--- config.mk ---
export PLATFORM = ihp-sg13g2
export DESIGN_NAME = rs232_rx_fifo
export DESIGN_NICKNAME = d
export VERILOG_FILES = /design/src/rtl/rs232_pkg.sv /design/src/rtl/rs232_fifo_mem.sv /design/src/rtl/rs232_rx_fifo.sv
export SDC_FILE = /design/constraint.sdc
export NUM_CORES = 1
export LEC_CHECK = 0
export BUFFER_PORTS_ARGS = -buffer_cell sg13g2_buf_2
export CAP_MARGIN = 25
export CORE_ASPECT_RATIO = 1.4
export CORE_MARGIN = 25
export CORE_UTILIZATION = 45
export DETAILED_ROUTE_END_ITERATION = 10
export SLEW_MARGIN = 20
export SYNTH_ARGS = -nofsm -noshare
export SYNTH_HDL_FRONTEND = slang
export SYNTH_HIERARCHICAL = 1
export SYNTH_SLANG_ARGS = --single-unit
export TNS_END_PERCENT = 30
--- constraint.sdc ---
create_clock -name clock -period 2 [get_ports clock]
set_input_delay 0.3 -clock clock [delete_from_list [all_inputs] [get_ports clock]]
set_output_delay 0.3 -clock clock [all_outputs]
set_load 0.02 [all_outputs]
--- src/rtl/rs232_pkg.sv ---
`default_nettype none
// ============================================================================
//  Module      : rs232_pkg
//  Description : Shared character and timing constants for the rs232 blocks.
//  Revision    : 1.0 - initial release
// ============================================================================
package rs232_pkg;

  localparam logic [7:0] CHAR_CR = 8'h0D;
  localparam logic [7:0] CHAR_LF = 8'h0A;

  localparam int unsigned DEFAULT_CLK_HZ = 50_000_000;
  localparam int unsigned DEFAULT_BAUD   = 115_200;

endpackage
`default_nettype wire

--- src/rtl/rs232_fifo_mem.sv ---
`default_nettype none
// ============================================================================
//  Module      : rs232_fifo_mem
//  Description : 2**ADDR_W x 8 storage, synchronous write, asynchronous read.
//  Revision    : 1.0 - initial release
// ============================================================================
module rs232_fifo_mem
  import rs232_pkg::*;
#(
  parameter int ADDR_W = 4
) (
  input  logic              clock,
  input  logic              wr_en,
  input  logic [ADDR_W-1:0] wr_addr,
  input  logic [7:0]        wr_data,
  input  logic [ADDR_W-1:0] rd_addr,
  output logic [7:0]        rd_data
);

  // Contents are deliberately left unreset; occupancy is tracked by the owner.
  logic [7:0] r_mem [0:(2**ADDR_W)-1];

  always_ff @(posedge clock) begin
    if (wr_en) begin
      r_mem[wr_addr] <= wr_data;
    end
  end

  assign rd_data = r_mem[rd_addr];

endmodule
`default_nettype wire

--- src/rtl/rs232_rx_fifo.sv ---
`default_nettype none
// ============================================================================
//  Module      : rs232_rx_fifo
//  Description : FWFT receive byte buffer with overflow flag and line counter.
//  Revision    : 1.0 - initial release
// ============================================================================
module rs232_rx_fifo
  import rs232_pkg::*;
#(
  parameter int         DEPTH_LOG2 = 4,
  parameter logic [7:0] TERM       = CHAR_CR
) (
  input  logic                clock,
  input  logic                reset,
  input  logic [7:0]          rx_data,
  input  logic                rx_vld,
  output logic [7:0]          out_data,
  output logic                out_valid,
  input  logic                out_ready,
  output logic [DEPTH_LOG2:0] count,
  output logic                full,
  output logic                overflow,
  input  logic                clr_ovf,
  output logic [DEPTH_LOG2:0] lines,
  output logic                line_avail
);

  localparam int unsigned               c_DEPTH   = 2**DEPTH_LOG2;
  localparam logic [DEPTH_LOG2:0]       c_FULL    = (DEPTH_LOG2+1)'(c_DEPTH);
  localparam logic [DEPTH_LOG2:0]       c_CNT_ONE = (DEPTH_LOG2+1)'(1);
  localparam logic [DEPTH_LOG2-1:0]     c_PTR_ONE = DEPTH_LOG2'(1);

  logic [DEPTH_LOG2-1:0] r_wr_ptr;
  logic [DEPTH_LOG2-1:0] r_rd_ptr;
  logic [DEPTH_LOG2:0]   r_count;
  logic [DEPTH_LOG2:0]   r_lines;
  logic                  r_overflow;

  logic [7:0] w_head;
  logic       w_valid;
  logic       w_full;
  logic       w_pop;
  logic       w_wr;
  logic       w_drop;
  logic       w_wr_term;
  logic       w_pop_term;

  assign w_valid    = (r_count != '0);
  assign w_full     = (r_count == c_FULL);
  assign w_pop      = w_valid & out_ready;
  // A full FIFO still takes a byte when the head leaves on the same edge.
  assign w_wr       = rx_vld & (~w_full | w_pop);
  assign w_drop     = rx_vld & w_full & ~w_pop;
  assign w_wr_term  = w_wr & (rx_data == TERM);
  assign w_pop_term = w_pop & (w_head == TERM);

  rs232_fifo_mem #(
    .ADDR_W (DEPTH_LOG2)
  ) u_mem (
    .clock   (clock),
    .wr_en   (w_wr),
    .wr_addr (r_wr_ptr),
    .wr_data (rx_data),
    .rd_addr (r_rd_ptr),
    .rd_data (w_head)
  );

  always_ff @(posedge clock or posedge reset) begin
    if (reset) begin
      r_wr_ptr   <= '0;
      r_rd_ptr   <= '0;
      r_count    <= '0;
      r_lines    <= '0;
      r_overflow <= 1'b0;
    end else begin
      if (w_wr) begin
        r_wr_ptr <= r_wr_ptr + c_PTR_ONE;
      end
      if (w_pop) begin
        r_rd_ptr <= r_rd_ptr + c_PTR_ONE;
      end

      if (w_wr && !w_pop) begin
        r_count <= r_count + c_CNT_ONE;
      end else if (!w_wr && w_pop) begin
        r_count <= r_count - c_CNT_ONE;
      end

      if (w_wr_term && !w_pop_term) begin
        r_lines <= r_lines + c_CNT_ONE;
      end else if (!w_wr_term && w_pop_term) begin
        r_lines <= r_lines - c_CNT_ONE;
      end

      // A fresh drop outranks a simultaneous clear.
      if (w_drop) begin
        r_overflow <= 1'b1;
      end else if (clr_ovf) begin
        r_overflow <= 1'b0;
      end
    end
  end

  assign out_valid  = w_valid;
  assign out_data   = w_valid ? w_head : 8'h00;
  assign count      = r_count;
  assign full       = w_full;
  assign overflow   = r_overflow;
  assign lines      = r_lines;
  assign line_avail = (r_lines != '0);

endmodule
`default_nettype wire

==> results of run 1 <==
==> logic make-up after synthesis <==
group / Yosys count
mux: 160
compound gates: 31
xor+xnor: 17
flops: 147
simple gates: 95
other cells: 1
buf+inv: 57
==> through the flow <==
step | hold WS [ps] | power [mW] | area (sq um) | instances | utilization [%]
floorplan | 270 | 9.10 | 13900 | 635 | -
global placement | 283 | 9.90 | 14000 | 677 | 49.9
detailed placement | 289 | 9.95 | 14000 | 677 | 49.9
CTS | 58.3 | 13.4 | 15600 | 739 | 55.5
global route | 47.8 | 13.9 | 15600 | 739 | 55.6
finish | 82.0 | 13.3 | 15600 | 739 | 55.6
==> layer usage <==
metal | up-vias | track usage (%) | part of all wire [%]
Metal1 | 2316 | - | -
Metal2 | 2063 | 16.7 | 56
Metal3 | 86 | 9.19 | 41
Metal4 | 2 | 0 | 2.9
Metal5 | - | 0 | 0.0091
==> cell usage after synthesis, types with 2 or more instances <==
cell and count:
and3_1 2, a22oi_1 22, nand3_1 6, xnor2_1 16
buf_1 20, mux2_2 8, a21oi_1 4, nor2b_1 15
mux2_1 120, and2_1 4, nand4_1 4, nor2_1 17
nor4_1 5, dfrbpq_1 147, buf_8 14, o21ai_1 4
nand2b_1 6, nand3b_1 2, mux4_1 32, buf_4 9
nor3_2 3, inv_1 7, nand2_1 13, and4_1 2
or2_1 4, nor3_1 8, buf_2 7
==> worst max-delay path, delay by kind of cell, from the launching register on <==
| kind | cells | cell delay [ps] |
|---|---|---|
| AO/OA/AOI/OAI | 1 | 140 |
| buffers and inverters | 3 | 360 |
| flip-flops | 1 | 220 |
| multiplexers | 1 | 250 |
| AND/OR/NAND/NOR | 2 | 220 |
==> power by group through the flow <==
| stage | logic, mW | clock network [mW] | registers [mW] |
|---|---|---|---|
| floorplan | 2.81 | 0 | 6.30 |
| global placement | 3.43 | 0 | 6.47 |
| detailed placement | 3.46 | 0 | 6.50 |
| CTS | 3.49 | 3.44 | 6.47 |
| global route | 3.73 | 3.57 | 6.58 |
| finish | 3.46 | 3.41 | 6.46 |
==> sequential cells by signal, indices dropped and copies added, names as in the netlist <==
| signal | flops |
|---|---|
| count | 5 |
| lines | 5 |
| overflow | 1 |
| r_rd_ptr | 4 |
| r_wr_ptr | 4 |
| u_mem/r_mem | 128 |
==> worst paths after layout <==
| kind | start | endpoint | slack (ps) | cells past startpoint |
|---|---|---|---|---|
| worst max-delay path | r_rd_ptr[0] | out_data[2] | 140 | 7 |
| max in group asynchronous | reset | r_rd_ptr[0] | 1400 | 3 |
| worst min register to register | lines[4] | lines[4] | 290 | 1 |
| worst min-delay path | clr_ovf | overflow | 80 | 2 |
| worst max register to register | r_rd_ptr[2] | lines[1] | 190 | 10 |
| min in group asynchronous | reset | lines[1] | 240 | 2 |
==> layout make-up <==
| type | count | share of cell area [%] |
|---|---|---|
| clock inverter | 13 | 0.454 |
| inverter | 7 | 0.245 |
| clock buffer | 49 | 9.66 |
| timing repair buffer | 92 | 5.22 |
| sequential | 147 | 46.3 |
| multi-input combinational | 303 | 32.2 |
| tie | 128 | 5.97 |
==> repair_timing <==
item | 4_1_cts | 5_1_grt
endpoints found under the setup margin | 0 | 10
setup buffers | 0 | 0
gates resized for setup | 0 | 6
==> impl_results.md, run 1 <==
* Status: finished with violations
* Failing checks: fanout limit
* Vias at roughly 4500
* Sw power at 3.01 mW
* Clock sinks at roughly 150
* Root Buffer: buf_8
* Final Cycle Share at 93.0%
* Largest stage delay, worst path at 250 ps
* Setup WS pre-CTS at roughly 40 ps
* Final setup margin at about 140 ps
* Largest family of logic cells by synthesized area: multiplexers
* Final hold vios at 0
* Register bit count reported by yosys at between 100 and 150
* Syn Std Cell Area at ~13000 sq um
* Initial DRC count at 262
* CP required at roughly 1700 ps
* Metal4 wire length at 636 um
* Leak at ~900 nW
* Gr ovfl total at 0
* Top cell type's share of synthesized area at 55.7%
* Synth area leaders: dfrbpq_1, mux2_1, mux4_1
* Share of cells above drive strength 1 at around 17%
* First-pass GRT wire length at between 30 and 40 mm
* Tmin final at ~1900 ps
* Total Neg Setup Slack at 0 ps
* Num ports at 35
* Hold buffer count at CTS at 0
* Die height at ~250 um
* Seq/Total Area, Yosys at about 56%
* Critical path startpoint category: flip-flop
* Seq pwr share at 48.5%
* Max Freq at 538 MHz
* Max cap viols at 0
* Initial core utilization at between 40% and 50%
* Crit-path cells: buf_8 -> buf_2 -> mux4_1 -> a22oi_1 -> nand2_1 -> nor2b_1 -> buf_2
* Commonest cells after routing, fill and taps aside: dfrbpq_1, tiehi, mux2_1
* VDD IR max at slightly above 7 mV
* Clock network fraction of total power at approximately a quarter
* Net Sw Frac at between 20 and 25%
* Critical path's slowest cell: mux4_1
* Post-synthesis compound-gate area fraction at around 2.5%
* Top_reg_cell synth: dfrbpq_1
* WS Path Type: reg -> out
* WL/cell at slightly below 30 um
* GPL Wtd Cong at ~0.52
* DRC violations left at 0
* Layout Nets at about 740
* Largest net degree at the start of global routing at 17
* Area occupied by multi-input gates at about 5000 sq um
* Register area at 7200 sq um
* Antenna Cells at 0
* Unrepaired setup endpoints after global routing: no
* Port Buffer Count at 34
* Most frequent CP cell: buf_2
* CTS clk-pin slew, worst paths at about 20 ps
* Core Region at 28000 sq um
* Rows at 52
* Max Root-Sink Buffers at 3
* Max-fanout violation count at 1
* CP Max Fanout at 7
* Max-slew violation count at 0
* Post-Route WL at about 22 mm
* Area leader, netlist: dfrbpq_1
* XOR/XNOR Fraction of Synth Area at under 10%
* Later-pin clock latency in the skew report at 370 ps
* Die width at 193 um
* WL Metal3 at 9.10 mm
* Post-synthesis cell count at around 510
* TAP cells at 0
* Setup Viol. Count Final at 0
* Avg Inst Size Synth at ~25 sq um
* Layout Skew at 10.8 ps
* Worst Tran Pin Value at 418 ps
* Relative slew slack at 83.3%
* Multiplexer share of the synthesized area at 27.5%
* Pint at about 10 mW
* Area growth syn-to-layout at 20.4%
* Via/cell ratio at 6.04
* GRT Resource Usage Total at under 10%
* Antenna Violating Nets Remaining at 0
* Pre-Repair DR Iteration Count at 4
* Number of global-route vias before repair at a little under 5000
* Synthesis warning total at 4
* Initial antenna violation count at 0
* Simple-Gate Fraction of Synth Area at 6.83%
* Unique masters post-synth at 34
* Hold/Removal Path Class: in -> reg
* Htree depth at 5
* DP HPWL at roughly 16 mm
* CTS buffer count at 49
* Most common cell after layout, fill and taps aside: dfrbpq_1
* Gate power share at around a quarter
* CP endpoint kind: output pin
* Layout filler cell count at about 1400
* Pwr/cell area at approximately 860 nW/um^2
* CTS tree: built
* Metal2 Wirelength at 12.3 mm
* Die footprint at around 48000 sq um
* WP data arrival at between 1500 and 2000 ps
No activity file was read; power rests on OpenSTA's default activity.
==> run 2, diff against run 1 <==
--- a/config.mk
+++ b/config.mk
@@ -5,6 +5,7 @@
 export SDC_FILE = /design/constraint.sdc
 export NUM_CORES = 1
 export LEC_CHECK = 0
+export ABC_AREA = 1
 export BUFFER_PORTS_ARGS = -buffer_cell sg13g2_buf_2
 export CAP_MARGIN = 25
 export CORE_ASPECT_RATIO = 1.4
==> run 2 against run 1 <==
Effect of this change:
- the flow still finishes with violations (fanout limit)
- power rose by 5.2%
- synthesized cell count rose by 83%
- critical path depth up 10
- die area is 5.4% higher
- area after synthesis increased by 7.0%
- clock skew rose by 2.3 ps
- via count grew 50%
- first-iteration DRC count is 55% higher
- worst setup slack lost 39 ps
- fmax decreased by 2.1%
==> impl_results.md, run 2 <==
* Initial core utilization at 46.0% (was 46.1%)
* Worst Reg-to-Reg Cells at 17 (was 10)
* Layout Skew at 13.1 ps (was 10.8 ps)
* Largest stage delay, worst path at 210 ps (was 250 ps)
* Area occupied by multi-input gates at 5520 sq um (was 5010 sq um)
* Area leader, netlist: dfrbpq_1 (unchanged)
* Root Buffer: buf_8 (unchanged)
* Unique masters post-synth at 28 (was 34)
* Synth area leaders: dfrbpq_1, nand2_1, o21ai_1 (was dfrbpq_1, mux2_1, mux4_1)
* Antenna Cells at 0 (unchanged)
* CTS tree: built (unchanged)
* Initial DRC count at 405 (was 262)
* Critical path startpoint category: flip-flop (unchanged)
* Largest net degree at the start of global routing at 17 (unchanged)
* Leak at 916 nW (was 899 nW)
* Tmin final at 1900 ps (was 1860 ps)
* Die width at 198 um (was 193 um)
* CTS buffer count at 49 (unchanged)
* Max-fanout violation count at 1 (unchanged)
* Most common cell after layout, fill and taps aside: nand2_1 (was dfrbpq_1)
* Count leader, synth: nand2_1 (was dfrbpq_1)
* DP HPWL at 21.0 mm (was 16.2 mm)
* Later-pin clock latency in the skew report at 370 ps (about the same)
* First-pass GRT wire length at 43.5 mm (was 34.0 mm)
* Vias at 6711 (was 4467)
* Post-synthesis cell count at 932 (was 508)
* Most frequent cells after synthesis: nand2_1, dfrbpq_1, o21ai_1 (was dfrbpq_1, mux2_1, mux4_1)
* Critical path's slowest cell: dfrbpq_2 (was mux4_1)
* Top cell type's share of synthesized area at 52.0% (was 55.7%)
* GPL Wtd Cong at 0.542 (was 0.525)
* CP Depth at 17 (was 7)
* Max cap viols at 0 (unchanged)
* Biggest register: u_mem/r_mem (unchanged)
* Core Region at 30100 sq um (was 28000 sq um)
* Max-slew violation count at 0 (unchanged)
* Worst Path Buf+Inv at 5 (was 3)
* Port Buffer Count at 34 (unchanged)
* Fin area at 17000 sq um (was 15600 sq um)
* Max Freq at 527 MHz (was 538 MHz)
* Htree depth at 5 (unchanged)
* Num ports at 35 (unchanged)
* GRT Resource Usage Total at 7.51% (was 6.28%)
* Initial antenna violation count at 0 (unchanged)
* Die height at 258 um (was 251 um)
* Antenna Violating Nets Remaining at 0 (unchanged)
* Hold-critical path depth at 3 (was 2)
* Layout Nets at 1203 (was 741)
* Area growth syn-to-layout at 22.7% (was 20.4%)
* Post-DP Area at 15300 sq um (was 14000 sq um)
* Relative slew slack at 86.7% (was 83.3%)
* Final core utilization at 56.5% (was 55.6%)
* Setup Viol. Count Final at 0 (unchanged)
* WL/cell at 23.6 um (was 29.8 um)
* CTS clk-pin slew, worst paths at 30 ps (was 20 ps)
* Crit-path cells: buf_4 -> buf_2 -> buf_1 -> nand2_1 -> o21ai_1 -> nand2_1 -> nand3_1 -> nand3_1 -> nand2_1 -> inv_1 -> nand4_1 -> nor3_2 -> buf_1 -> nand2b_2 -> nand4_1 -> a21oi_1 -> xnor2_1 (was buf_8 -> buf_2 -> mux4_1 -> a22oi_1 -> nand2_1 -> nor2b_1 -> buf_2)
* Register bit count reported by yosys at 147 (unchanged)
* Syn Std Cell Area at 13800 sq um (was 12900 sq um)
* Max Root-Sink Buffers at 3 (unchanged)
* CP Max Fanout at 7 (unchanged)
* Rows at 54 (was 52)
* Synthesis warning total at 4 (unchanged)
* TAP cells at 0 (unchanged)
* Metal2 Wirelength at 15.1 mm (was 12.3 mm)
* CP required at 2240 ps (was 1700 ps)
* Final hold vios at 0 (unchanged)
* Share of cells above drive strength 1 at 12.6% (was 16.8%)
* DRC violations left at 0 (unchanged)
* Hold/Removal Path Class: in -> reg (unchanged)
* Pwr/cell area at 825 nW/um^2 (was 856 nW/um^2)
* Seq/Total Area, Yosys at 52.0% (was 55.7%)
* Unrepaired setup endpoints after global routing: yes (was no)
* Most frequent CP cell: nand2_1 (was buf_2)
* Number of global-route vias before repair at 6527 (was 4823)
* Delay-heaviest family, CP: simple AND/OR/NAND/NOR gates (was buffers and inverters)
* WL Metal3 at 12.1 mm (was 9.10 mm)
* Die footprint at 51000 sq um (was 48400 sq um)
* Metal4 wire length at 1.08 mm (was 636 um)
* Failing checks: fanout limit (unchanged)
* Avg Inst Size Synth at 14.9 sq um (was 25.5 sq um)
* Post-Route WL at 28.4 mm (was 22.0 mm)
* Top_reg_cell synth: dfrbpq_1 (unchanged)
* Commonest cells after routing, fill and taps aside: nand2_1, dfrbpq_1, o21ai_1, tiehi, inv_1 (was dfrbpq_1, tiehi, mux2_1)
* Max reg flops at 128 (unchanged)
* WP data arrival at 2140 ps (was 1560 ps)
* Final Cycle Share at 94.9% (was 93.0%)
* VDD IR max at 23.5 mV (was 7.22 mV)
* Layout filler cell count at 1688 (was 1404)
* Register area at 7200 sq um (about the same)
* Pre-Repair DR Iteration Count at 5 (was 4)
* Hold slack at 115 ps (was 82.0 ps)
* Status: finished with violations (unchanged)
* Clock sinks at 147 (unchanged)
* Via/cell ratio at 5.59 (was 6.04)
* Gr ovfl total at 0 (unchanged)
* CP endpoint kind: flip-flop (was output pin)
* WS Path Type: reg -> reg (was reg -> out)
* Worst Tran Pin Value at 333 ps (was 418 ps)
-- run 2: changes by cell type after synthesis, sizes merged, moves of 49 or more --
cell / before / now
inv: 7 / 94
mux2: 128 / 0
nand2: 13 / 245
nand2b: 6 / 55
nand3: 6 / 94
o21ai: 4 / 128
-- run 2: cell families after synthesis --
kind of cell / Yosys count / share of synthesized area (%)
simple gates: 464 / 27.5
compound gates: 160 / 10.6
flops: 147 / 52.0
buf+inv: 145 / 8.18
xor+xnor: 15 / 1.57
other cells: 1 / 0.0524
-- run 2: worst paths after layout --
check | slack, ps | to | start
max in group asynchronous | 1170 | count[0] | reset
min in group asynchronous | 330 | r_rd_ptr[0] | reset
worst min register to register | 290 | u_mem/r_mem[15][2] | u_mem/r_mem[15][2]
worst min-delay path | 110 | u_mem/r_mem[5][2] | rx_data[2]
worst max-delay path | 100 | lines[4] | r_rd_ptr[2]
worst max register to register | 100 | lines[4] | r_rd_ptr[2]
-- run 2: tightest hold or removal path: stages --
cell and delay (ps):
buf_2 70, nand2_1 40, o21ai_1 40
-- run 2: per-stage QoR --
stage / setup WS (ps) / power (mW) / cells / setup TNS (ps)
finish: 101 / 14.0 / 1201 / 0
global route: -16.8 / 14.8 / 1201 / -48.9
detailed placement: 25.6 / 10.4 / 1138 / 0
floorplan: 391 / 9.06 / 1059 / 0
global placement: 85.2 / 10.4 / 1138 / 0
CTS: 13.9 / 13.9 / 1200 / 0
-- run 2: repair_timing --
| item | in CTS | in global routing |
|---|---|---|
| setup endpoints to repair | 0 | 13 |
| hold buffers | 0 | 0 |
| hold endpoints to repair | 0 | 0 |
| resized for setup | 0 | 26 |
| setup buffers | 0 | 1 |
-- run 2: cell type report --
type                            instances  area share [%]
Multi-Input combinational cell        639            32.5
Tie cell                              128            5.47
Timing Repair Buffer                  131            7.17
Clock buffer                           49            8.86
Inverter                               94            3.13
Sequential cell                       147            42.4
Clock inverter                         13           0.417
-- run 2: layer usage --
metal / vias to the layer above / track usage, % / part of all wire (%)
Metal1: 3500 / - / -
Metal2: 3050 / 19.2 / 53
Metal3: 161 / 11.4 / 43
Metal4: 0 / 0.288 / 3.8
Metal5: - / 0 / 0
-- run 2: report_power, final --
part / switching, mW / internal [mW] / total [mW]
clock network: 1.07 / 2.39 / 3.46
logic: 2.43 / 1.75 / 4.17
registers: 0.515 / 5.87 / 6.39
==> run 3, diff against run 2 <==
--- a/config.mk
+++ b/config.mk
@@ -12,6 +12,7 @@
 export CORE_MARGIN = 25
 export CORE_UTILIZATION = 45
 export DETAILED_ROUTE_END_ITERATION = 10
+export RECOVER_POWER = 25
 export SLEW_MARGIN = 20
 export SYNTH_ARGS = -nofsm -noshare
 export SYNTH_HDL_FRONTEND = slang
==> run 3 against run 2 <==
Effect of this change:
- the run still ends with fanout limit unresolved
- largest cell class unchanged
- worst setup slack gained 2.5 ps
- worst hold slack about the same
- combinational power about the same
- power fell by 0.16%
- fmax grew 0.13%
- final cell count unchanged
- first-iteration DRC count fell by 4.0%
- highest routed layer unchanged
- critical path type unchanged
- via count down 0.10%
- largest power group unchanged
- sequential share of layout area is 0.068 points higher
==> impl_results.md, run 3 (synthesis results as in run 2) <==
* Status: finished with violations (unchanged)
* Failing checks: fanout limit (unchanged)
* CTS clk-pin slew, worst paths at 30 ps (about the same)
* Num ports at 35 (unchanged)
* Die height at 258 um (unchanged)
* Post-Route WL at 28.3 mm (was 28.4 mm)
* Share of cells above drive strength 1 at 11.4% (was 12.6%)
* Final setup margin at 104 ps (was 101 ps)
* CP Max Fanout at 7 (unchanged)
* Unrepaired setup endpoints after global routing: yes (unchanged)
* Most frequent CP cell: nand3_1 (was nand2_1)
* CP required at 2240 ps (about the same)
* Gr ovfl total at 0 (unchanged)
* Later-pin clock latency in the skew report at 370 ps (about the same)
* Critical path startpoint category: flip-flop (unchanged)
* Most common cell after layout, fill and taps aside: nand2_1 (unchanged)
* Largest net degree at the start of global routing at 17 (unchanged)
* Area growth syn-to-layout at 22.5% (was 22.7%)
* Pwr Total at 14.0 mW (about the same)
* Worst Path Buf+Inv at 5 (unchanged)
* First-pass GRT wire length at 43.5 mm (unchanged)
* Largest stage delay, worst path at 210 ps (about the same)
* Tmin final at 1900 ps (about the same)
* Port Buffer Count at 34 (unchanged)
* Crit-path cells: buf_4 -> buf_4 -> buf_1 -> nand2_1 -> nand3_1 -> nand3_1 -> nand3_1 -> nand2_1 -> inv_1 -> nand4_1 -> nor3_2 -> buf_1 -> nand2b_2 -> nand4_1 -> a21oi_1 -> xnor2_1 (was buf_4 -> buf_2 -> buf_1 -> nand2_1 -> o21ai_1 -> nand2_1 -> nand3_1 -> nand3_1 -> nand2_1 -> inv_1 -> nand4_1 -> nor3_2 -> buf_1 -> nand2b_2 -> nand4_1 -> a21oi_1 -> xnor2_1)
* Clock sinks at 147 (unchanged)
* Delay-heaviest family, CP: simple AND/OR/NAND/NOR gates (unchanged)
* Rows at 54 (unchanged)
* Biggest register: u_mem/r_mem (unchanged)
* Vias at 6704 (was 6711)
* Grt Metal2 use at 19.2% (unchanged)
* Hold/Removal Path Class: in -> reg (unchanged)
* Placed Cells at 1138 (unchanged)
* CTS tree: built (unchanged)
* Relative slew slack at 86.7% (about the same)
* GRT Resource Usage Total at 7.51% (unchanged)
* Core Region at 30100 sq um (unchanged)
* Initial core utilization at 46.0% (unchanged)
* Antenna Cells at 0 (unchanged)
* Final Cycle Share at 94.8% (was 94.9%)
* Antenna Violating Nets Remaining at 0 (unchanged)
* Die width at 198 um (unchanged)
* Max-fanout violation count at 1 (unchanged)
* Initial DRC count at 389 (was 405)
* Via/cell ratio at 5.58 (was 5.59)
* Worst Tran Pin Value at 334 ps (was 333 ps)
* Root Buffer: buf_8 (unchanged)
* Max Root-Sink Buffers at 3 (unchanged)
* Max Freq at 527 MHz (about the same)
* Pwr/cell area at 825 nW/um^2 (about the same)
* Commonest cells after routing, fill and taps aside: nand2_1, dfrbpq_1, o21ai_1, tiehi, inv_1 (unchanged)
* Setup Viol. Count Final at 0 (unchanged)
* WL/cell at 23.6 um (about the same)
* Die footprint at 51000 sq um (unchanged)
* Layout filler cell count at 1696 (was 1688)
* Critical path's slowest cell: dfrbpq_2 (unchanged)
* Leak at 916 nW (about the same)
* Max reg flops at 128 (unchanged)
* Htree depth at 5 (unchanged)
* Layout Nets at 1203 (unchanged)
* Final cell count without fillers at 1201 (unchanged)
* WS Path Type: reg -> reg (unchanged)
* Max-slew violation count at 0 (unchanged)
* GRT Max-Usage Layer: Metal2 (unchanged)
* CTS buffer count at 49 (unchanged)
* VDD IR max at 23.5 mV (about the same)
* Setup WS pre-CTS at 25.6 ps (unchanged)
* TAP cells at 0 (unchanged)
* GPL Wtd Cong at 0.542 (unchanged)
* Initial antenna violation count at 0 (unchanged)
* Layout Skew at 13.2 ps (was 13.1 ps)
* Max cap viols at 0 (unchanged)
* Number of global-route vias before repair at 6527 (unchanged)
* CP endpoint kind: flip-flop (unchanged)
* GRT Metal3 Usage at 11.4% (unchanged)
* Pre-Repair DR Iteration Count at 5 (unchanged)
* DP HPWL at 21.0 mm (unchanged)
* Hold slack at 115 ps (about the same)
* WP data arrival at 2130 ps (was 2140 ps)
* Metal4 Track Usage GR at 0.288% (unchanged)
* Final hold vios at 0 (unchanged)
* DRC violations left at 0 (unchanged)
==> run 3: changes by cell type in the layout (fill, tap and decap cells not counted) <==
cell | before | now
buf_2 | 46 | 33
nor2_1 | 33 | 34
nor2_2 | 12 | 11
buf_1 | 71 | 84
==> run 3: final timing paths <==
path | from | end | slack (ps) | depth (start not counted)
setup reg to reg | r_rd_ptr[2] | lines[4] | 100 | 16
hold reg to reg | u_mem/r_mem[15][2] | u_mem/r_mem[15][2] | 290 | 2
setup / recovery | r_rd_ptr[2] | lines[4] | 100 | 16
min in group asynchronous | reset | r_rd_ptr[0] | 330 | 2
max in group asynchronous | reset | count[0] | 1180 | 4
hold / removal | rx_data[2] | u_mem/r_mem[5][2] | 110 | 3
==> run 3: worst min-delay path, delay by kind of cell <==
| family | cells | cell delay, ps |
|---|---|---|
| buf+inv | 1 | 70 |
| simple gates | 1 | 40 |
| compound gates | 1 | 40 |
==> run 3: metrics by stage <==
| stage | utilization (%) | TNS [ps] | instance area (sq um) |
|---|---|---|---|
| after detailed placement | 50.9 | 0 | 15300 |
| after floorplan | - | 0 | 14800 |
| after CTS | 56.1 | 0 | 16900 |
| final | 56.4 | 0 | 17000 |
| after global placement | 50.9 | 0 | 15300 |
| after global routing | 56.4 | -48.9 | 17000 |
==> run 3: report_power, final <==
group | internal [mW] | total (mW) | switching [mW]
logic | 1.73 | 4.15 | 2.42
registers | 5.87 | 6.39 | 0.515
clock network | 2.39 | 3.46 | 1.07
==> run 3: what timing repair did <==
item	CTS	global route
setup buffers	0	1
endpoints found under the setup margin	0	13
gates resized for setup	0	26
hold buffers	0	0
==> run 3: per-layer routing <==
layer   share of wire [%]  routed length, um
Metal5                  0                  0
Metal4                4.1               1160
Metal3                 43              12200
Metal2                 53              15000
==> run 3: area by class of cell <==
cell class / instances / area, sq um / share of cell area [%]
tie: 128 / 929 / 5.48
clock buffer: 49 / 1500 / 8.87
clock inverter: 13 / 70.8 / 0.417
timing repair buffer: 131 / 1190 / 7.04
sequential: 147 / 7200 / 42.5
inverter: 94 / 532 / 3.14
multi-input combinational: 639 / 5520 / 32.6
